==> config.mk <==
export PLATFORM = asap7
export DESIGN_NAME = tt_mult_seq_flat
export DESIGN_NICKNAME = d
export VERILOG_FILES = /design/src/rtl/tt_mult_seq_if.sv /design/src/rtl/tt_mult_seq.sv /design/src/flat_wrapper.sv
export SDC_FILE = /design/constraint.sdc
export NUM_CORES = 1
export LEC_CHECK = 0
export ABC_AREA = 0
export BUFFER_PORTS_ARGS = -buffer_cell BUFx2_ASAP7_75t_R
export CAP_MARGIN = 10
export CORE_UTILIZATION = 35
export CORNER = BC
export CTS_BUF_LIST = BUFx8_ASAP7_75t_R BUFx16f_ASAP7_75t_R
export CTS_CLUSTER_SIZE = 24
export DETAILED_ROUTE_END_ITERATION = 16
export MAX_ROUTING_LAYER = M5
export PLACE_DENSITY = 0.59
export SLEW_MARGIN = 10
export SYNTH_ARGS = -nofsm -noshare
export SYNTH_HDL_FRONTEND = slang
export SYNTH_SLANG_ARGS = --single-unit
==> constraint.sdc <==
# times in ps, capacitances in fF
create_clock -name clk -period 295 [get_ports clk]
set_input_delay 0 -clock clk [delete_from_list [all_inputs] [get_ports clk]]
set_output_delay 0 -clock clk [all_outputs]
set_load 2 [all_outputs]
==> src/rtl/tt_mult_seq_if.sv <==
// Handshake, weight-bus and status signals of the ternary-weight multiply sequencer.
// The slave view belongs to the sequencer; the master view belongs to its environment.
interface tt_mult_seq_if #(
    parameter int BIT_WIDTH = 8,
    parameter int W_BITS    = 196
);
    logic                   cfg_valid;
    logic                   cfg_ready;
    logic [7:0]             cfg_byte;

    logic                   vec_valid;
    logic                   vec_ready;
    logic [2*BIT_WIDTH-1:0] vec_in;

    logic                   out_valid;
    logic                   out_ready;
    logic [BIT_WIDTH-1:0]   out_data;
    logic [2:0]             out_idx;

    logic [W_BITS-1:0]      mult_w;
    logic [2*BIT_WIDTH-1:0] mult_vec;
    logic [2:0]             mult_row;
    logic                   mult_en;
    logic [BIT_WIDTH-1:0]   mult_out;

    logic                   w_loaded;
    logic                   busy;
    logic                   done;

    modport slave (
        input  cfg_valid, cfg_byte, vec_valid, vec_in, out_ready, mult_out,
        output cfg_ready, vec_ready, out_valid, out_data, out_idx,
               mult_w, mult_vec, mult_row, mult_en, w_loaded, busy, done
    );

    modport master (
        output cfg_valid, cfg_byte, vec_valid, vec_in, out_ready, mult_out,
        input  cfg_ready, vec_ready, out_valid, out_data, out_idx,
               mult_w, mult_vec, mult_row, mult_en, w_loaded, busy, done
    );
endinterface

==> src/rtl/tt_mult_seq.sv <==
// Sequencer for a ternary-weight multiplier: loads the weight bus byte-wise, streams
// OUT_LEN input beats into the datapath, then drains OUT_LEN results through a handshake.
module tt_mult_seq #(
    parameter int OUT_LEN   = 7,
    parameter int BIT_WIDTH = 8,
    parameter int W_BITS    = 196
) (
    input logic         clk,
    input logic         rst,
    tt_mult_seq_if.slave bus
);

    localparam int                 N_BYTES   = (W_BITS + 7) / 8;
    localparam int                 BCNT_W    = $clog2(N_BYTES);
    localparam int                 TAIL_BITS = W_BITS - 8 * (N_BYTES - 1);
    localparam logic [BCNT_W-1:0]  LAST_BYTE = BCNT_W'(N_BYTES - 1);
    localparam logic [2:0]         LAST_ELEM = 3'(OUT_LEN - 1);
    localparam logic [2:0]         ALL_BEATS = 3'(OUT_LEN);

    typedef enum logic [2:0] {
        ST_IDLE,
        ST_LOAD,
        ST_ACCUM,
        ST_SETTLE,
        ST_DRAIN
    } state_e;

    state_e                 state_q, state_d;
    logic [W_BITS-1:0]      mult_w_q, mult_w_d;
    logic                   w_loaded_q, w_loaded_d;
    logic [BCNT_W-1:0]      byte_q, byte_d;
    logic [2:0]             beat_q, beat_d;
    logic [2:0]             elem_q, elem_d;
    logic [2:0]             row_q, row_d;
    logic [2*BIT_WIDTH-1:0] vec_q, vec_d;
    logic                   en_q, en_d;
    logic                   done_q, done_d;

    logic cfg_fire, vec_fire, out_fire;

    // beat_q == ALL_BEATS marks the cycle in which the last beat is presented to the datapath
    assign bus.cfg_ready = (state_q == ST_LOAD);
    assign bus.vec_ready = (state_q == ST_ACCUM) && (beat_q != ALL_BEATS);
    assign bus.out_valid = (state_q == ST_DRAIN);
    assign bus.out_idx   = elem_q;
    assign bus.out_data  = (state_q == ST_DRAIN) ? bus.mult_out : '0;
    assign bus.mult_row  = (state_q == ST_DRAIN) ? elem_q : row_q;
    assign bus.mult_w    = mult_w_q;
    assign bus.mult_vec  = vec_q;
    assign bus.mult_en   = en_q;
    assign bus.w_loaded  = w_loaded_q;
    assign bus.busy      = (state_q != ST_IDLE);
    assign bus.done      = done_q;

    assign cfg_fire = bus.cfg_valid && bus.cfg_ready;
    assign vec_fire = bus.vec_valid && bus.vec_ready;
    assign out_fire = bus.out_valid && bus.out_ready;

    always_comb begin
        // NOTE: every next-state signal is defaulted first so no path leaves one unassigned (no latches).
        state_d    = state_q;
        mult_w_d   = mult_w_q;
        w_loaded_d = w_loaded_q;
        byte_d     = byte_q;
        beat_d     = beat_q;
        elem_d     = elem_q;
        row_d      = row_q;
        vec_d      = vec_q;
        en_d       = 1'b0;
        done_d     = 1'b0;

        case (state_q)
            ST_IDLE: begin
                if (bus.cfg_valid) begin
                    state_d    = ST_LOAD;
                    w_loaded_d = 1'b0;
                end else if (bus.vec_valid && w_loaded_q) begin
                    state_d = ST_ACCUM;
                end
            end

            ST_LOAD: begin
                if (cfg_fire) begin
                    for (int k = 0; k < N_BYTES - 1; k++) begin
                        if (byte_q == BCNT_W'(k)) mult_w_d[8*k +: 8] = bus.cfg_byte;
                    end
                    // the final byte only partly overlaps the weight bus
                    if (byte_q == LAST_BYTE) begin
                        mult_w_d[W_BITS-1:8*(N_BYTES-1)] = bus.cfg_byte[TAIL_BITS-1:0];
                        state_d    = ST_IDLE;
                        w_loaded_d = 1'b1;
                        byte_d     = '0;
                    end else begin
                        byte_d = byte_q + 1'b1;
                    end
                end
            end

            ST_ACCUM: begin
                if (vec_fire) begin
                    vec_d  = bus.vec_in;
                    row_d  = beat_q;
                    en_d   = 1'b1;
                    beat_d = beat_q + 1'b1;
                end else if (beat_q == ALL_BEATS) begin
                    state_d = ST_SETTLE;
                    beat_d  = '0;
                end
            end

            ST_SETTLE: state_d = ST_DRAIN;

            ST_DRAIN: begin
                if (out_fire) begin
                    if (elem_q == LAST_ELEM) begin
                        state_d = ST_IDLE;
                        done_d  = 1'b1;
                        elem_d  = '0;
                    end else begin
                        elem_d = elem_q + 1'b1;
                    end
                end
            end

            default: state_d = ST_IDLE;
        endcase
    end

    always_ff @(posedge clk) begin
        if (rst) begin
            // NOTE: the weight register is visible on the mult_w port, so it is cleared like any control flop.
            state_q    <= ST_IDLE;
            mult_w_q   <= '0;
            w_loaded_q <= 1'b0;
            byte_q     <= '0;
            beat_q     <= '0;
            elem_q     <= '0;
            row_q      <= '0;
            vec_q      <= '0;
            en_q       <= 1'b0;
            done_q     <= 1'b0;
        end else begin
            // NOTE: non-blocking assignments so every flop samples the pre-edge value of the others.
            state_q    <= state_d;
            mult_w_q   <= mult_w_d;
            w_loaded_q <= w_loaded_d;
            byte_q     <= byte_d;
            beat_q     <= beat_d;
            elem_q     <= elem_d;
            row_q      <= row_d;
            vec_q      <= vec_d;
            en_q       <= en_d;
            done_q     <= done_d;
        end
    end

endmodule

==> src/flat_wrapper.sv <==
// flat-port wrapper written by rule: the top's interface ports become plain ports
module tt_mult_seq_flat 
#(
    parameter int OUT_LEN   = 7,
    parameter int BIT_WIDTH = 8,
    parameter int W_BITS    = 196
)
  (clk, rst, bus_cfg_valid, bus_cfg_byte, bus_vec_valid, bus_vec_in, bus_out_ready, bus_mult_out, bus_cfg_ready, bus_vec_ready, bus_out_valid, bus_out_data, bus_out_idx, bus_mult_w, bus_mult_vec, bus_mult_row, bus_mult_en, bus_w_loaded, bus_busy, bus_done);
  tt_mult_seq_if #(.BIT_WIDTH(BIT_WIDTH), .W_BITS(W_BITS)) bus_i ();
  input logic clk;
  input logic rst;
  input wire logic [$bits(bus_i.cfg_valid)-1:0] bus_cfg_valid;
  input wire logic [$bits(bus_i.cfg_byte)-1:0] bus_cfg_byte;
  input wire logic [$bits(bus_i.vec_valid)-1:0] bus_vec_valid;
  input wire logic [$bits(bus_i.vec_in)-1:0] bus_vec_in;
  input wire logic [$bits(bus_i.out_ready)-1:0] bus_out_ready;
  input wire logic [$bits(bus_i.mult_out)-1:0] bus_mult_out;
  output wire logic [$bits(bus_i.cfg_ready)-1:0] bus_cfg_ready;
  output wire logic [$bits(bus_i.vec_ready)-1:0] bus_vec_ready;
  output wire logic [$bits(bus_i.out_valid)-1:0] bus_out_valid;
  output wire logic [$bits(bus_i.out_data)-1:0] bus_out_data;
  output wire logic [$bits(bus_i.out_idx)-1:0] bus_out_idx;
  output wire logic [$bits(bus_i.mult_w)-1:0] bus_mult_w;
  output wire logic [$bits(bus_i.mult_vec)-1:0] bus_mult_vec;
  output wire logic [$bits(bus_i.mult_row)-1:0] bus_mult_row;
  output wire logic [$bits(bus_i.mult_en)-1:0] bus_mult_en;
  output wire logic [$bits(bus_i.w_loaded)-1:0] bus_w_loaded;
  output wire logic [$bits(bus_i.busy)-1:0] bus_busy;
  output wire logic [$bits(bus_i.done)-1:0] bus_done;
  assign bus_i.cfg_valid = bus_cfg_valid;
  assign bus_i.cfg_byte = bus_cfg_byte;
  assign bus_i.vec_valid = bus_vec_valid;
  assign bus_i.vec_in = bus_vec_in;
  assign bus_i.out_ready = bus_out_ready;
  assign bus_i.mult_out = bus_mult_out;
  assign bus_cfg_ready = bus_i.cfg_ready;
  assign bus_vec_ready = bus_i.vec_ready;
  assign bus_out_valid = bus_i.out_valid;
  assign bus_out_data = bus_i.out_data;
  assign bus_out_idx = bus_i.out_idx;
  assign bus_mult_w = bus_i.mult_w;
  assign bus_mult_vec = bus_i.mult_vec;
  assign bus_mult_row = bus_i.mult_row;
  assign bus_mult_en = bus_i.mult_en;
  assign bus_w_loaded = bus_i.w_loaded;
  assign bus_busy = bus_i.busy;
  assign bus_done = bus_i.done;
  tt_mult_seq #(.OUT_LEN(OUT_LEN), .BIT_WIDTH(BIT_WIDTH), .W_BITS(W_BITS)) u_core (.clk(clk), .rst(rst), .bus(bus_i));
endmodule
==> asap7_excerpts/config.mk <==
# Excerpt of asap7/config.mk
# The design's config.mk overrides what is set with ?=.
export DONT_USE_CELLS          = *x1p*_ASAP7* *xp*_ASAP7*
export DONT_USE_CELLS          += SDF* ICG*
export MIN_ROUTING_LAYER       ?= M2
export MIN_CLK_ROUTING_LAYER   ?= M4
export MAX_ROUTING_LAYER       ?= M7
==> asap7_excerpts/tech.lef <==
# Excerpt of asap7/lef/asap7_tech_1x_201209.lef
LAYER M1
  TYPE ROUTING ;
  DIRECTION VERTICAL ;
  PITCH 0.036 ;
  WIDTH 0.018 ;
END M1
LAYER M2
  TYPE ROUTING ;
  DIRECTION HORIZONTAL ;
  WIDTH 0.018 ;
  PITCH 0.045 0.036 ;
END M2
LAYER M3
  TYPE ROUTING ;
  DIRECTION VERTICAL ;
  PITCH 0.036 ;
  WIDTH 0.018 ;
END M3
LAYER M4
  TYPE ROUTING ;
  DIRECTION HORIZONTAL ;
  PITCH 0.048 ;
  WIDTH 0.024 ;
END M4
LAYER M5
  TYPE ROUTING ;
  DIRECTION VERTICAL ;
  PITCH 0.048 ;
  WIDTH 0.024 ;
END M5
LAYER M6
  TYPE ROUTING ;
  DIRECTION HORIZONTAL ;
  PITCH 0.064 ;
  WIDTH 0.032 ;
END M6
LAYER M7
  TYPE ROUTING ;
  DIRECTION VERTICAL ;
  PITCH 0.064 ;
  WIDTH 0.032 ;
  TYPE ROUTING ;
  DIRECTION VERTICAL ;
END M7
# Excerpt of asap7/lef/asap7sc7p5t_28_R_1x_220121a.lef
SITE asap7sc7p5t
  CLASS CORE ;
  SIZE 0.054 BY 0.270 ;
END asap7sc7p5t
==> asap7_excerpts/setRC.tcl <==
# Excerpt of asap7/setRC.tcl
# Resistance in kohm and capacitance in fF, per um of wire. Final timing uses extracted values instead.
set_layer_rc -layer M2 -resistance 4.62311E-02 -capacitance 1.84542E-01
set_layer_rc -layer M3 -resistance 3.63251E-02 -capacitance 1.53955E-01
set_layer_rc -layer M4 -resistance 2.03083E-02 -capacitance 1.89434E-01
set_layer_rc -layer M5 -resistance 1.93005E-02 -capacitance 1.71593E-01
set_layer_rc -layer M6 -resistance 1.18619E-02 -capacitance 1.76146E-01
set_layer_rc -layer M7 -resistance 1.25311E-02 -capacitance 1.47030E-01
set_wire_rc -signal -resistance 3.23151E-02 -capacitance 1.73323E-01
set_wire_rc -clock -resistance 5.13971E-02 -capacitance 1.44549E-01
==> asap7_excerpts/cells.lib <==
/* An excerpt, not the whole library; the values are those that the flow read. Cells: for some kinds
   of gate, the type with the most total area after synthesis of the first run. It also covers part
   of the worst setup path after layout of the first run. Delay tables are given for some arcs of
   that path, cut to the rows and columns near its slews and loads. Where several tables fit an
   arc's edges, the slowest sets its delay; tables that set no delay on this path are left out.
   Units and nominal conditions, the same in each file, are given once. Other cells, attributes and
   tables are omitted. */
/* asap7/lib/NLDM/asap7sc7p5t_INVBUF_RVT_FF_nldm_220122.lib.gz */
library (asap7sc7p5t_INVBUF_RVT_FF_nldm_211120) {
  delay_model : table_lookup;
  capacitive_load_unit (1,ff);
  leakage_power_unit : "1pW";
  time_unit : "1ps";
  voltage_unit : "1V";
  nom_temperature : 0;
  nom_voltage : 0.77;
  operating_conditions (PVT_0P77V_0C) {
    process : 1;
    temperature : 0;
    voltage : 0.77;
  }
  lu_table_template (delay_template_7x7_x1) {
    variable_1 : input_net_transition;
    variable_2 : total_output_net_capacitance;
  }
  cell (BUFx2_ASAP7_75t_R) {
    area : 0.0729;
    leakage_power () {
      value : 86.9786;
    }
    pin (Y) {
      direction : output;
      function : "A";
    }
    pin (A) {
      direction : input;
      capacitance : 0.577042;
      rise_capacitance : 0.577042;
      fall_capacitance : 0.576706;
    }
  }
  cell (BUFx3_ASAP7_75t_R) {
    area : 0.08748;
    pin (Y) {
      direction : output;
      function : "A";
      timing () {
        related_pin : "A";
        timing_sense : positive_unate;
        timing_type : combinational;
        cell_rise (delay_template_7x7_x1) {
          index_1 ("40, 80");
          index_2 ("1.44, 2.88, 5.76, 11.52");
          values ( \
            "19.397, 21.1285, 24.0605, 29.4169", \
            "24.01, 25.8579, 28.8689, 34.2457" \
          );
        }
      }
    }
    pin (A) {
      direction : input;
      capacitance : 0.693513;
      rise_capacitance : 0.693366;
      fall_capacitance : 0.693513;
    }
  }
  cell (INVx1_ASAP7_75t_R) {
    area : 0.04374;
    leakage_power () {
      value : 32.6162;
    }
    pin (Y) {
      direction : output;
      function : "!A";
      timing () {
        related_pin : "A";
        timing_sense : negative_unate;
        timing_type : combinational;
        cell_rise (delay_template_7x7_x1) {
          index_1 ("10, 20, 40");
          index_2 ("5.76, 11.52, 23.04");
          values ( \
            "20.1878, 35.2695, 65.3812", \
            "23.6779, 38.7117, 68.7532", \
            "30.6086, 45.8807, 76.0423" \
          );
        }
      }
    }
    pin (A) {
      direction : input;
      capacitance : 0.683716;
      rise_capacitance : 0.683678;
      fall_capacitance : 0.683716;
    }
  }
}
/* asap7/lib/NLDM/asap7sc7p5t_OA_RVT_FF_nldm_211120.lib.gz */
library (asap7sc7p5t_OA_RVT_FF_nldm_211120) {
  lu_table_template (delay_template_7x7_x1) {
    variable_1 : input_net_transition;
    variable_2 : total_output_net_capacitance;
  }
  cell (OA211x2_ASAP7_75t_R) {
    area : 0.11664;
    leakage_power () {
      value : 109.87;
    }
    pin (Y) {
      direction : output;
      function : "(A1 * B * C) + (A2 * B * C)";
    }
    pin (A1) {
      direction : input;
      capacitance : 0.541166;
      rise_capacitance : 0.536639;
      fall_capacitance : 0.541166;
    }
    pin (A2) {
      direction : input;
      capacitance : 0.570419;
      rise_capacitance : 0.570067;
      fall_capacitance : 0.570419;
    }
    pin (B) {
      direction : input;
      capacitance : 0.437017;
      rise_capacitance : 0.437017;
      fall_capacitance : 0.430291;
    }
    pin (C) {
      direction : input;
      capacitance : 0.447261;
      rise_capacitance : 0.447261;
      fall_capacitance : 0.439142;
    }
  }
  cell (OA21x2_ASAP7_75t_R) {
    area : 0.10206;
    pin (Y) {
      direction : output;
      function : "(A1 * B) + (A2 * B)";
      timing () {
        related_pin : "B";
        timing_sense : positive_unate;
        timing_type : combinational;
        when : "(A1 * A2)";
        cell_fall (delay_template_7x7_x1) {
          index_1 ("5, 10, 20");
          index_2 ("1.44, 2.88");
          values ( \
            "12.4677, 14.5516", \
            "14.1352, 16.1933", \
            "17.1927, 19.2881" \
          );
        }
      }
    }
    pin (A1) {
      direction : input;
      capacitance : 0.618357;
      rise_capacitance : 0.61012;
      fall_capacitance : 0.618357;
    }
    pin (A2) {
      direction : input;
      capacitance : 0.64849;
      rise_capacitance : 0.64849;
      fall_capacitance : 0.648421;
    }
    pin (B) {
      direction : input;
      capacitance : 0.636321;
      rise_capacitance : 0.636321;
      fall_capacitance : 0.629252;
    }
  }
}
/* asap7/lib/NLDM/asap7sc7p5t_SIMPLE_RVT_FF_nldm_211120.lib.gz */
library (asap7sc7p5t_SIMPLE_RVT_FF_nldm_250407) {
  lu_table_template (delay_template_7x7) {
    variable_1 : input_net_transition;
    variable_2 : total_output_net_capacitance;
  }
  cell (NAND2x1_ASAP7_75t_R) {
    area : 0.08748;
    cell_leakage_power : 73.0228;
    leakage_power () {
      value : 73.0228;
    }
    pin (Y) {
      direction : output;
      function : "(!A) + (!B)";
      timing () {
        related_pin : "B";
        timing_sense : negative_unate;
        timing_type : combinational;
        cell_fall (delay_template_7x7) {
          index_1 ("10, 20");
          index_2 ("0.72, 1.44");
          values ( \
            "6.2146, 8.04685", \
            "7.52647, 9.95867" \
          );
        }
      }
    }
    pin (A) {
      direction : input;
      capacitance : 1.07898;
      rise_capacitance : 1.07898;
      fall_capacitance : 1.04531;
    }
    pin (B) {
      direction : input;
      capacitance : 1.08055;
      rise_capacitance : 1.07894;
      fall_capacitance : 1.08055;
    }
  }
  cell (OR3x1_ASAP7_75t_R) {
    area : 0.08748;
    pin (Y) {
      direction : output;
      function : "(A) + (B) + (C)";
      timing () {
        related_pin : "C";
        timing_sense : positive_unate;
        timing_type : combinational;
        cell_fall (delay_template_7x7) {
          index_1 ("20, 40");
          index_2 ("1.44, 2.88, 5.76");
          values ( \
            "24.8895, 29.1497, 36.5426", \
            "27.5249, 31.9081, 39.4055" \
          );
        }
      }
    }
    pin (A) {
      direction : input;
      capacitance : 0.653695;
      rise_capacitance : 0.653695;
      fall_capacitance : 0.652467;
    }
    pin (B) {
      direction : input;
      capacitance : 0.613187;
      rise_capacitance : 0.60146;
      fall_capacitance : 0.613187;
    }
    pin (C) {
      direction : input;
      capacitance : 0.646268;
      rise_capacitance : 0.633163;
      fall_capacitance : 0.646268;
    }
  }
}
/* asap7/lib/NLDM/asap7sc7p5t_SEQ_RVT_FF_nldm_220123.lib */
library (asap7sc7p5t_SEQ_RVT_FF_nldm_220123) {
  lu_table_template (delay_template_7x7) {
    variable_1 : input_net_transition;
    variable_2 : total_output_net_capacitance;
  }
  cell (DFFHQNx1_ASAP7_75t_R) {
    area : 0.2916;
    leakage_power () {
      value : 150.698;
    }
    pin (QN) {
      direction : output;
      function : "IQN";
      timing () {
        related_pin : "CLK";
        timing_sense : non_unate;
        timing_type : rising_edge;
        cell_rise (delay_template_7x7) {
          index_1 ("5, 10, 20");
          index_2 ("5.76, 11.52");
          values ( \
            "51.6495, 67.6078", \
            "53.2093, 69.1807", \
            "55.7888, 71.7458" \
          );
        }
      }
    }
    pin (CLK) {
      direction : input;
      capacitance : 0.52201;
      rise_capacitance : 0.517449;
      fall_capacitance : 0.52201;
    }
    pin (D) {
      direction : input;
      capacitance : 0.62135;
      rise_capacitance : 0.62135;
      fall_capacitance : 0.619256;
    }
    ff (IQN,IQNN) {
      clocked_on : "CLK";
      next_state : "!D";
    }
  }
}
# The excerpt's cells in the synthesized netlist of the first run
[synth_cell_usage]
columns = ["lib_cell", "count", "total_area_um2"]
rows = [
  ["DFFHQNx1", 232, 67.651],
  ["OA211x2", 217, 25.311],
  ["NAND2x1", 208, 18.196],
  ["INVx1", 234, 10.235],
  ["BUFx2", 58, 4.228],
  ["BUFx3", 25, 2.187],
  ["OR3x1", 21, 1.837],
  ["OA21x2", 5, 0.510],
  ["types not in the excerpt (21)", 108, 12.306],
  ["all cells", 1108, 142.461],
]

# Worst setup path after layout of the first run, arc by arc
# Loads are pin plus wire capacitance. Wire resistance can move a delay away from a plain table lookup.
[layout_path_start]
path_kind = "reg-to-output"
launch_clock_arrival_ps = 61.9
[layout_arcs]
columns = ["lib_cell", "pins", "edges", "wire_delay_in_ps", "in_slew_ps", "load_fF", "cell_delay_ps", "out_arrival_ps"]
rows = [
  ["DFFHQNx1", "CLK to QN", "rise to rise", 0.0, 12.0, 7.26, 57.5, 119.5],
  ["INVx1", "A to Y", "rise to fall", 0.7, 52.2, 3.43, 21.9, 142.1],
  ["OR3x1", "C to Y", "fall to fall", 0.5, 29.1, 2.78, 29.9, 172.4],
  ["INVx1", "A to Y", "fall to rise", 0.5, 19.8, 9.21, 31.4, 204.3],
  ["BUFx3", "A to Y", "rise to rise", 2.7, 60.9, 5.50, 26.2, 233.2],
  ["NAND2x1", "B to Y", "rise to fall", 0.4, 15.6, 0.66, 6.8, 240.3],
  ["OA21x2", "B to Y", "fall to fall", 0.0, 8.5, 0.73, 12.6, 253.0],
  ["BUFx2", "A to Y", "fall to fall", 0.1, 6.3, 2.60, 15.4, 268.5],
]
[layout_path_end]
t_arrival_ps = 268.9
t_required_ps = 295.0
slack_ps = 26.1

==> run metrics, run 1 <==
CTS Buf Count 27; M4 Use GR 2.65%; Yosys cell types 29; clock sinks 232; critical path type reg2out; grt total ovfl 0; Tcrit/Tclk final 91.2%; CTS clk-pin slew, worst paths 12 ps; RSZ-0062 raised after global routing false; GP Congestion 0.605; critical-path cell list INVx1 -> OR3x1 -> INVx1 -> BUFx3 -> NAND2x1 -> OA21x2 -> BUFx2; DP HPWL 2310 um; post-synth net total 1,145; dpl cell area 158 um^2; FF+latch count, synth 232; Worst setup EP type output port; CP max FO 12; Setup TNS Final 0 ps; DRC 0; gr busiest metal M2; Max VDD drop 3.55 mV; Crit path arrival time 269 ps; Slew @ Worst Pin 112 ps; # Max-Cap Violations 0; FMAX 3720 MHz; TritonCTS clock tree built; Hold Vio Cnt, Final 0; Synth area leaders DFFHQNx1 47%, OA211x2 18%, NAND2x1 13%; Total GRT Usage 11.3%; latest clock arrival within the worst-skew pair 64 ps; Slew Viols, Final 0; Die H 22.2 um; slowest CP cell DFFHQNx1; M2 Resource Use GR 20.5%; slew margin rel. 65.0%; clk root buf BUFx8; Synth Cell Area 142 um^2; PortBufs 269; Std-Cell Rows 74; Min Hold Slack 2.29 ps; diode count 0; vias in the first global route 9,945; crit-path max cell delay 58 ps; I/O pin count 270; Die ar. 492 um^2; CORE AREA 402 um^2; Post-Layout Cell Count 1,568; deepest level of the CTS H-tree 1; area delta synth->final 20.0%; status finished, final reports clean; vias per cell 6.80; M3 usage 16.8%; die extent in x 22.2 um; drt first pass iters 4; startpoint class of the critical path flip-flop; Avg WL per Cell 2.33 um; worst min path class in2reg; Worst Skew 3.98 ps; Inst Count DP 1,430; DRT iter0 DRCs 271; final wirelength 3650 um; layout cell share with drive strength beyond 1 46.3%; Most Frequent Cell on Critical Path INVx1; Vias 10,665; Cells after Synth 1,108; largest net degree at the start of global routing 59; # nets final 1,441; Yosys top cell area share 47.5%; Synth Area per Inst 0.129 um^2; first-pass GRT wire length 5430 um; CTS Buffer Depth 3; Synthesis Warnings 1; Yosys top cell by area DFFHQNx1; Final ANT Viol Nets 0; fin area 171 um^2; leak pwr 0.111 uW; final setup vio count 0; sequential area share after synthesis 47.5%; Initial Util 35.4%; critical path required time 295 ps; power per cell area 14,400 nW/um^2; Final min period 269 ps
==> where the power goes <==
group          switching (uW)  leakage (uW)  total, uW  internal [uW]
sequential               17.5        0.0383       1250           1230
combinational             142        0.0671        265            123
clock                     428       0.00542        955            527
==> sequential cells by signal, summed over array words and instances (netlist names), 3 cells and up <==
register and count:
u_core.bus.mult_w 196, u_core.byte_q 5, u_core.row_q 3, u_core.beat_q 3, u_core.bus.out_idx 3, u_core.bus.mult_vec 16, u_core.state_q 3
==> layout by cell type, fill, tap and decap left out <==
| cell type | count |
|---|---|
| NOR3x1 | 1 |
| BUFx3 | 5 |
| AND4x1 | 1 |
| OA211x2 | 217 |
| INVx1 | 241 |
| NAND2x2 | 1 |
| OR3x2 | 1 |
| INVx2 | 2 |
| OA21x2 | 5 |
| AND2x2 | 11 |
| AND3x1 | 9 |
| OR4x2 | 2 |
| BUFx6f | 4 |
| AOI211x1 | 1 |
| AOI221x1 | 2 |
| NOR2x1 | 3 |
| AO21x1 | 24 |
| OR3x4 | 1 |
| AOI21x1 | 6 |
| BUFx8 | 34 |
| XNOR2x2 | 4 |
| INVx3 | 2 |
| OR4x1 | 8 |
| NAND2x1 | 208 |
| OR3x1 | 21 |
| OAI21x1 | 4 |
| DFFHQNx1 | 232 |
| OR2x2 | 6 |
| BUFx2 | 362 |
| OR5x1 | 2 |
==> repair_timing <==
action,CTS,global route
resized for setup,0,0
setup buffers,0,0
endpoints found under the hold margin,207,0
endpoints found under the setup margin,0,0
hold buffers,93,0
==> worst paths after layout <==
check / slack (ps) / end / from / cells past startpoint
setup reg to reg: 50 / u_core.bus.mult_w[118]$_SDFFE_PP0P_ / u_core.state_q[2]$_SDFFE_PP0P_ / 5
hold / removal: 2 / u_core.bus.mult_w[67]$_SDFFE_PP0P_ / bus_cfg_byte[3] / 3
setup / recovery: 26 / bus_mult_row[1] / u_core.state_q[1]$_SDFFE_PP0P_ / 7
hold reg to reg: 53 / u_core.bus.w_loaded$_SDFFE_PP0P_ / u_core.bus.w_loaded$_SDFFE_PP0P_ / 2
==> per-layer routing <==
metal / share of wire, % / routed length [um] / up-vias
M7: 0 / 0 / -
M2: 41 / 1480 / 5700
M4: 8.7 / 316 / 199
M5: 5.6 / 203 / 0
M3: 45 / 1650 / 632
M1: - / - / 4134
M6: 0 / 0 / 0
==> cells by family (layout without fill, tap and decap cells) <==
| kind of cell | after synthesis | after routing | share of synthesized area [%] |
|---|---|---|---|
| AO/OA/AOI/OAI | 259 | 259 | 20.8 |
| XOR/XNOR | 4 | 4 | 0.450 |
| buffers and inverters | 338 | 650 | 14.0 |
| flip-flops | 232 | 232 | 47.5 |
| AND/OR/NAND/NOR | 275 | 275 | 17.2 |
==> area by class of cell <==
class	instances	area (um^2)
Multi-Input combinational cell	538	54.8
Clock inverter	11	0.539
Clock buffer	34	5.95
Fill cell	2012	232
Inverter	234	10.3
Timing Repair Buffer	371	27.4
Tap cell	148	4.32
Sequential cell	232	67.7
==> cell usage after synthesis (all sizes together) <==
library cell and instances:
AND2 11, AO21 24, OR2 6, NAND2 209, AND4 1, OA21 5
OR3 23, OR5 2, INV 234, AOI221 2, NOR3 1, OA211 217
NOR2 3, OR4 10, AOI211 1, AND3 9, OAI21 4, XNOR2 4
AOI21 6, BUF 104, DFFHQN 232
==> critical path, delay by kind of cell, from the launching register on <==
kind                   cells  cell delay, ps
buffers and inverters      4              95
DFF                        1              58
and+or+nand+nor            2              37
AOI/OAI and AO/OA          1              13
==> metrics by stage <==
stage               setup WS (ps)  total power [uW]  utilization (%)
CTS                          25.6              2480             42.5
global route                 12.1              2540             42.5
floorplan                    75.1              1460                -
finish                       26.1              2470             42.5
global placement             52.4              1520             39.2
detailed placement           48.3              1520             39.2
No activity file was read; power rests on OpenSTA's default activity.
==> inputs of run 2 (changes only) <==
--- a/config.mk
+++ b/config.mk
@@ -5,7 +5,7 @@
 export SDC_FILE = /design/constraint.sdc
 export NUM_CORES = 1
 export LEC_CHECK = 0
-export ABC_AREA = 0
+export ABC_AREA = 1
 export BUFFER_PORTS_ARGS = -buffer_cell BUFx2_ASAP7_75t_R
 export CAP_MARGIN = 10
 export CORE_UTILIZATION = 35
==> run 2 against run 1 <==
Net effect: sequential power rose by 3%; flip-flop and latch count did not move; final area rose by 14%; critical path type is now reg2reg.
==> run metrics, run 2 <==
Vias 11,736 (+10%); Yosys top cell area share 41.9% (-5.5 points); count leader, synth INVx1; FF+latch count, synth 232 (unchanged); grt total ovfl 0 (unchanged); Fillers 2,254 (+12%); Synth area leaders DFFHQNx1 42%, AOI21x1 14%, OAI21x1 12%; Max VDD drop 7.35 mV (+110%); CP max FO 23 (+11); Final min period 259 ps (-10.2 ps); commonest non-fill, non-tap cell in the layout BUFx2; Min Hold Slack 3.99 ps (+1.70 ps); DRT iter0 DRCs 199 (-27%); PortBufs 269 (unchanged); CTS Buf Count 15 (-44%); ys async rst share 0% (unchanged); Final ANT Viol Nets 0 (unchanged); Avg WL per Cell 2.40 um (+3.0%); vias per cell 6.75 (-0.78%); critical-path cell list NAND2x2 -> NOR2x2 -> NAND2x2 -> BUFx3 -> NOR2x2 -> NAND2x1 -> BUFx3 -> OAI21x1 -> AOI21x1; Initial Util 35.3% (-0.13 points); CTS clk-pin slew, worst paths 17 ps (+5 ps); Worst Skew 4.99 ps (+1.01 ps); Synth Area per Inst 0.130 um^2 (+1.2%); die extent in x 23.5 um (+5.8%); final setup vio count 0 (unchanged); Total GRT Usage 11.5% (+0.21 points); first-pass GRT wire length 6200 um (+14%); CTS Buffer Depth 3 (unchanged); sequential area share after synthesis 41.9% (-5.5 points); RSZ-0062 raised after global routing false; Tcrit/Tclk final 87.7% (-3.5 points); Synthesis Warnings 1 (unchanged); DR WL M3 1960 um (+19%); Slew @ Worst Pin 223 ps (+111 ps); final wirelength 4170 um (+14%); Final Util 42.6% (+0.11 points); Yosys top cell by area DFFHQNx1; startpoint class of the critical path flip-flop; top cells by count, synth 253 x INVx1, 232 x DFFHQNx1, 187 x AOI21x1, 163 x OAI21x1, 77 x BUFx2; vias in the first global route 10,843 (+9.0%); WP buf/inv 2 (-2); crit-path max cell delay 54 ps (-3 ps); DRC 0 (unchanged); M4 WL 316 um (unchanged); Die ar. 551 um^2 (+12%); area delta synth->final 20.7%; CP top delay family simple AND/OR/NAND/NOR gates; M2 wire length 1710 um (+15%); Main synth FF type DFFHQNx1; diode count 0 (unchanged); Slew Viols, Final 0 (unchanged); clock sinks 232 (unchanged); critical path type reg2reg; DP HPWL 2740 um (+19%); Die H 23.5 um (+5.8%); status finished, final reports clean; Cells after Synth 1,240 (+12%); postcts setup bufs 0 (unchanged); CORE AREA 457 um^2 (+14%); slew margin rel. 30.4% (-35 points); drt first pass iters 4 (unchanged); slowest CP cell DFFHQNx1; leading cell types in the layout, fill and taps excluded 381 x BUFx2, 253 x INVx1, 232 x DFFHQNx1; deepest level of the CTS H-tree 1 (unchanged); GP Congestion 0.602 (-0.46%); largest net degree at the start of global routing 72 (+22%); Setup TNS Final 0 ps (unchanged); layout cell share with drive strength beyond 1 35.2% (-11 points); # Max-Cap Violations 0 (unchanged); Yosys cell types 26 (-10%); Hold Vio Cnt, Final 0 (unchanged); critical path required time 347 ps (+52 ps); power per cell area 14,400 nW/um^2 (-0.23%); # nets final 1,609 (+12%); Worst setup EP type flip-flop; I/O pin count 270 (unchanged); clk root buf BUFx8; post-synth net total 1,277 (+12%); leak pwr 0.122 uW (+9.8%); area of the multi-input gates 74.3 um^2 (+36%); Synth Cell Area 161 um^2 (+13%); Std-Cell Rows 79 (+6.8%); max reg flops 196 (unchanged); latest clock arrival within the worst-skew pair 63 ps (about the same); worst min path class in2reg; TritonCTS clock tree built; Crit path arrival time 310 ps (+41 ps); FMAX 3870 MHz (+4.0%); sequential cell area 67.7 um^2 (unchanged)
run 2: timing repair:
| item | 4_1_cts | 5_1_grt |
|---|---|---|
| gates resized for setup | 0 | 0 |
| endpoints found under the hold margin | 87 | 2 |
| hold buffers | 112 | 1 |
run 2: metrics by stage:
step           worst slack [ps]  std cells  instance area, um^2  power (uW)
2_1_floorplan              72.2       1240                  161        1710
3_3_place_gp               41.5       1600                  181        1800
3_5_place_dp               39.2       1600                  181        1810
4_1_cts                    40.6       1738                  195        2820
5_1_grt                    27.1       1739                  195        2870
6_report                   36.3       1739                  195        2800
run 2: path summary, 6_finish.rpt:
kind                                          to  cells after the start  slack, ps                                 from
max          u_core.bus.mult_w[156]$_SDFFE_PP0P_                      9         36       u_core.state_q[1]$_SDFFE_PP0P_
min          u_core.bus.mult_w[126]$_SDFFE_PP0P_                      3          4                      bus_cfg_byte[6]
max reg2reg  u_core.bus.mult_w[156]$_SDFFE_PP0P_                      9         36       u_core.state_q[1]$_SDFFE_PP0P_
min reg2reg  u_core.bus.mult_w[155]$_SDFFE_PP0P_                      1         36  u_core.bus.mult_w[155]$_SDFFE_PP0P_
run 2: cells by family (layout without fill, tap and decap cells):
group                     count (synthesis)  after routing  share of synthesized area, %
and+or+nand+nor                         216            216                          15.2
DFF                                     232            232                          41.9
AOI/OAI and AO/OA                       435            435                          30.7
xor gates and xnor gates                  2              2                         0.199
buffers and inverters                   355            696                          12.0
run 2: cell type report:
type,count,area share (%)
multi-input combinational,653,38.2
sequential,232,34.7
timing repair buffer,417,16.0
inverter,253,5.70
clock buffer,17,2.50
tap,158,2.37
clock inverter,9,0.576
run 2: worst register-to-register path: cells and delay by family, from the launching register on:
family	cells	stage delay, ps
AO/OA/AOI/OAI	2	27
buffers and inverters	2	67
flip-flops	1	54
AND/OR/NAND/NOR	5	99
run 2: report_power, final:
part / internal [uW] / leakage, uW / switching (uW)
registers: 1260 / 0.0383 / 30.4
clock network: 489 / 0.00562 / 485
logic: 214 / 0.0777 / 330
total: 1960 / 0.122 / 845
run 2: per-layer routing:
metal  GRT usage [%]  vias up  share of wire [%]
M1                 -     4588                  -
M2              20.8     6378                 41
M3              17.6      611                 47
M4              2.58      159                7.6
M5              2.25        0                4.3
M6                 -        0                  0
M7                 -        -                  0
==> inputs of run 3 (changes only) <==
==> constraint.sdc (replaced) <==
# times in ps, capacitances in fF
create_clock -name clk -period 295 [get_ports clk]
set_input_delay 29.5 -clock clk [delete_from_list [all_inputs] [get_ports clk]]
set_output_delay 29.5 -clock clk [all_outputs]
set_load 2 [all_outputs]
==> run 3 against run 2 <==
Net effect: largest cell class unchanged; first-iteration DRC count down 11%; total power is 3.5% lower; critical path type unchanged; die area unchanged; critical endpoint is now u_core.bus.mult_w[71]$_SDFFE_PP0P_; worst hold slack worse by 1.0 ps.
==> run metrics, run 3 (synthesized netlist as in run 2, its figures left out) <==
Initial Util 35.3% (unchanged); critical path type reg2reg; GP Congestion 0.598 (-0.71%); Total GRT Usage 11.1% (-0.49 points); RSZ-0062 raised after global routing false; layout cell share with drive strength beyond 1 32.1% (-3.1 points); commonest non-fill, non-tap cell in the layout BUFx2; Vias 11,265 (-4.0%); Std-Cell Rows 79 (unchanged); FF-to-FF Start u_core.state_q[1]$_SDFFE_PP0P_; worst min path class in2reg; drt first pass iters 6 (+2); diode count 0 (unchanged); DRT iter0 DRCs 178 (-11%); Hold Path Depth 4 (+1); critical-path cell list NAND2x2 -> NOR2x2 -> NAND2x2 -> NOR2x2 -> NAND2x1 -> OAI21x1 -> AOI21x1; TritonCTS clock tree built; CORE AREA 457 um^2 (unchanged); first-pass GRT wire length 5950 um (-4.0%); area delta synth->final 17.6%; power per cell area 14,300 nW/um^2 (-0.95%); slowest CP cell NAND2x1; startpoint class of the critical path flip-flop; PortBufs 269 (unchanged); FMAX 3630 MHz (-6.1%); final wirelength 4000 um (-4.1%); DP HPWL 2780 um (+1.7%); Post-Place Setup Slack 23.0 ps (-16.2 ps); Final WS setup 19.6 ps (-16.7 ps); crit-path max cell delay 64 ps (+10 ps); latest clock arrival within the worst-skew pair 63 ps (about the same); deepest level of the CTS H-tree 1 (unchanged); CTS Buffer Depth 3 (unchanged); I/O pin count 270 (unchanged); area of the multi-input gates 74.3 um^2 (unchanged); status finished, final reports clean; CP max FO 16 (-30%); # nets final 1,540 (-4.3%); PostCTS Resize Cnt 0 (unchanged); # Max-Cap Violations 0 (unchanged); Reg2Reg Depth 7 (-2); Final min period 275 ps (+16.7 ps); Hold Vio Cnt, Final 0 (unchanged); clock sinks 232 (unchanged); Crit Reg-Reg Endpoint u_core.bus.mult_w[71]$_SDFFE_PP0P_; Worst Hold End u_core.bus.mult_vec[6]$_SDFFE_PP0P_; Fillers 2,250 (-0.18%); slew margin rel. 18.7% (-12 points); vias per cell 6.75 (about the same); Die H 23.5 um (unchanged); leading cell types in the layout, fill and taps excluded 309 x BUFx2, 254 x INVx1, 232 x DFFHQNx1; CTS Buf Count 15 (unchanged); leak pwr 0.118 uW (-2.8%); Hold Crit Start bus_vec_in[6]; die extent in x 23.5 um (unchanged); Worst setup EP type flip-flop; Reg2Reg Setup Slack 20 ps (-17 ps); Worst Skew 5.58 ps (+0.594 ps); max reg flops 196 (unchanged); sequential cell area 67.7 um^2 (unchanged); vias in the first global route 10,381 (-4.3%); Tcrit/Tclk final 93.4% (+5.7 points); clk root buf BUFx8; Slew @ Worst Pin 260 ps (+37.2 ps); critical path required time 343 ps (-4 ps); Max VDD drop 8.42 mV (+15%); Crit path arrival time 323 ps (+13 ps); Die ar. 551 um^2 (unchanged); final setup vio count 0 (unchanged); CTS clk-pin slew, worst paths 13 ps (-4 ps); Avg WL per Cell 2.40 um (about the same); grt total ovfl 0 (unchanged); CP startpoint u_core.state_q[1]$_SDFFE_PP0P_; largest net degree at the start of global routing 81 (+13%); Slew Viols, Final 0 (unchanged); Final ANT Viol Nets 0 (unchanged); Setup TNS Final 0 ps (unchanged); DRC 0 (unchanged)
run 3: worst max-delay path, delay by kind of cell, from the launching register on:
kind | cells | cell delay [ps]
simple gates | 5 | 167
flops | 1 | 54
compound gates | 2 | 29
run 3: cell type report:
cell class / count / area share, %
Clock inverter: 6 / 0.354
Tap cell: 158 / 2.43
Multi-Input combinational cell: 653 / 39.2
Timing Repair Buffer: 348 / 14.0
Sequential cell: 232 / 35.7
Clock buffer: 18 / 2.58
Inverter: 253 / 5.85
run 3: worst max path at each step:
stage	slack [ps]	cells after the start	to
2_1_floorplan	72	8	u_core.bus.mult_w[189]$_SDFFE_PP0P_
4_1_cts	21	7	u_core.bus.mult_w[71]$_SDFFE_PP0P_
6_report	20	7	u_core.bus.mult_w[71]$_SDFFE_PP0P_
3_5_place_dp	23	6	u_core.bus.mult_w[64]$_SDFFE_PP0P_
3_3_place_gp	26	6	u_core.bus.mult_w[64]$_SDFFE_PP0P_
5_1_grt	9	7	u_core.bus.mult_w[71]$_SDFFE_PP0P_
run 3: repair_timing:
| item | in CTS | in global routing |
|---|---|---|
| hold endpoints to repair | 32 | 0 |
| setup buffers | 0 | 0 |
| hold buffers | 41 | 0 |
run 3: stage by stage:
stage	cell area [um^2]	total power [uW]	hold slack (ps)	util (%)	cells
floorplan	161	1710	35.1	-	1240
global placement	181	1810	36.1	39.6	1603
detailed placement	181	1810	36.2	39.6	1603
CTS	190	2720	0.0160	41.5	1668
global route	190	2780	0.753	41.5	1668
finish	190	2710	2.98	41.5	1668
run 3: layer usage:
metal	GRT usage (%)	routed length, um	share of wire [%]	up-vias
M7	-	0	0	-
M3	16.4	1840	46	578
M5	2.08	151	3.8	0
M6	-	0	0	0
M4	2.30	311	7.8	152
M1	-	-	-	4448
M2	20.7	1690	42	6087
run 3: where the power goes:
| part | switching (uW) | leakage (uW) | internal (uW) |
|---|---|---|---|
| combinational | 313 | 0.0749 | 188 |
| sequential | 29.8 | 0.0383 | 1260 |
| clock | 445 | 0.00515 | 473 |
| total | 787 | 0.118 | 1920 |
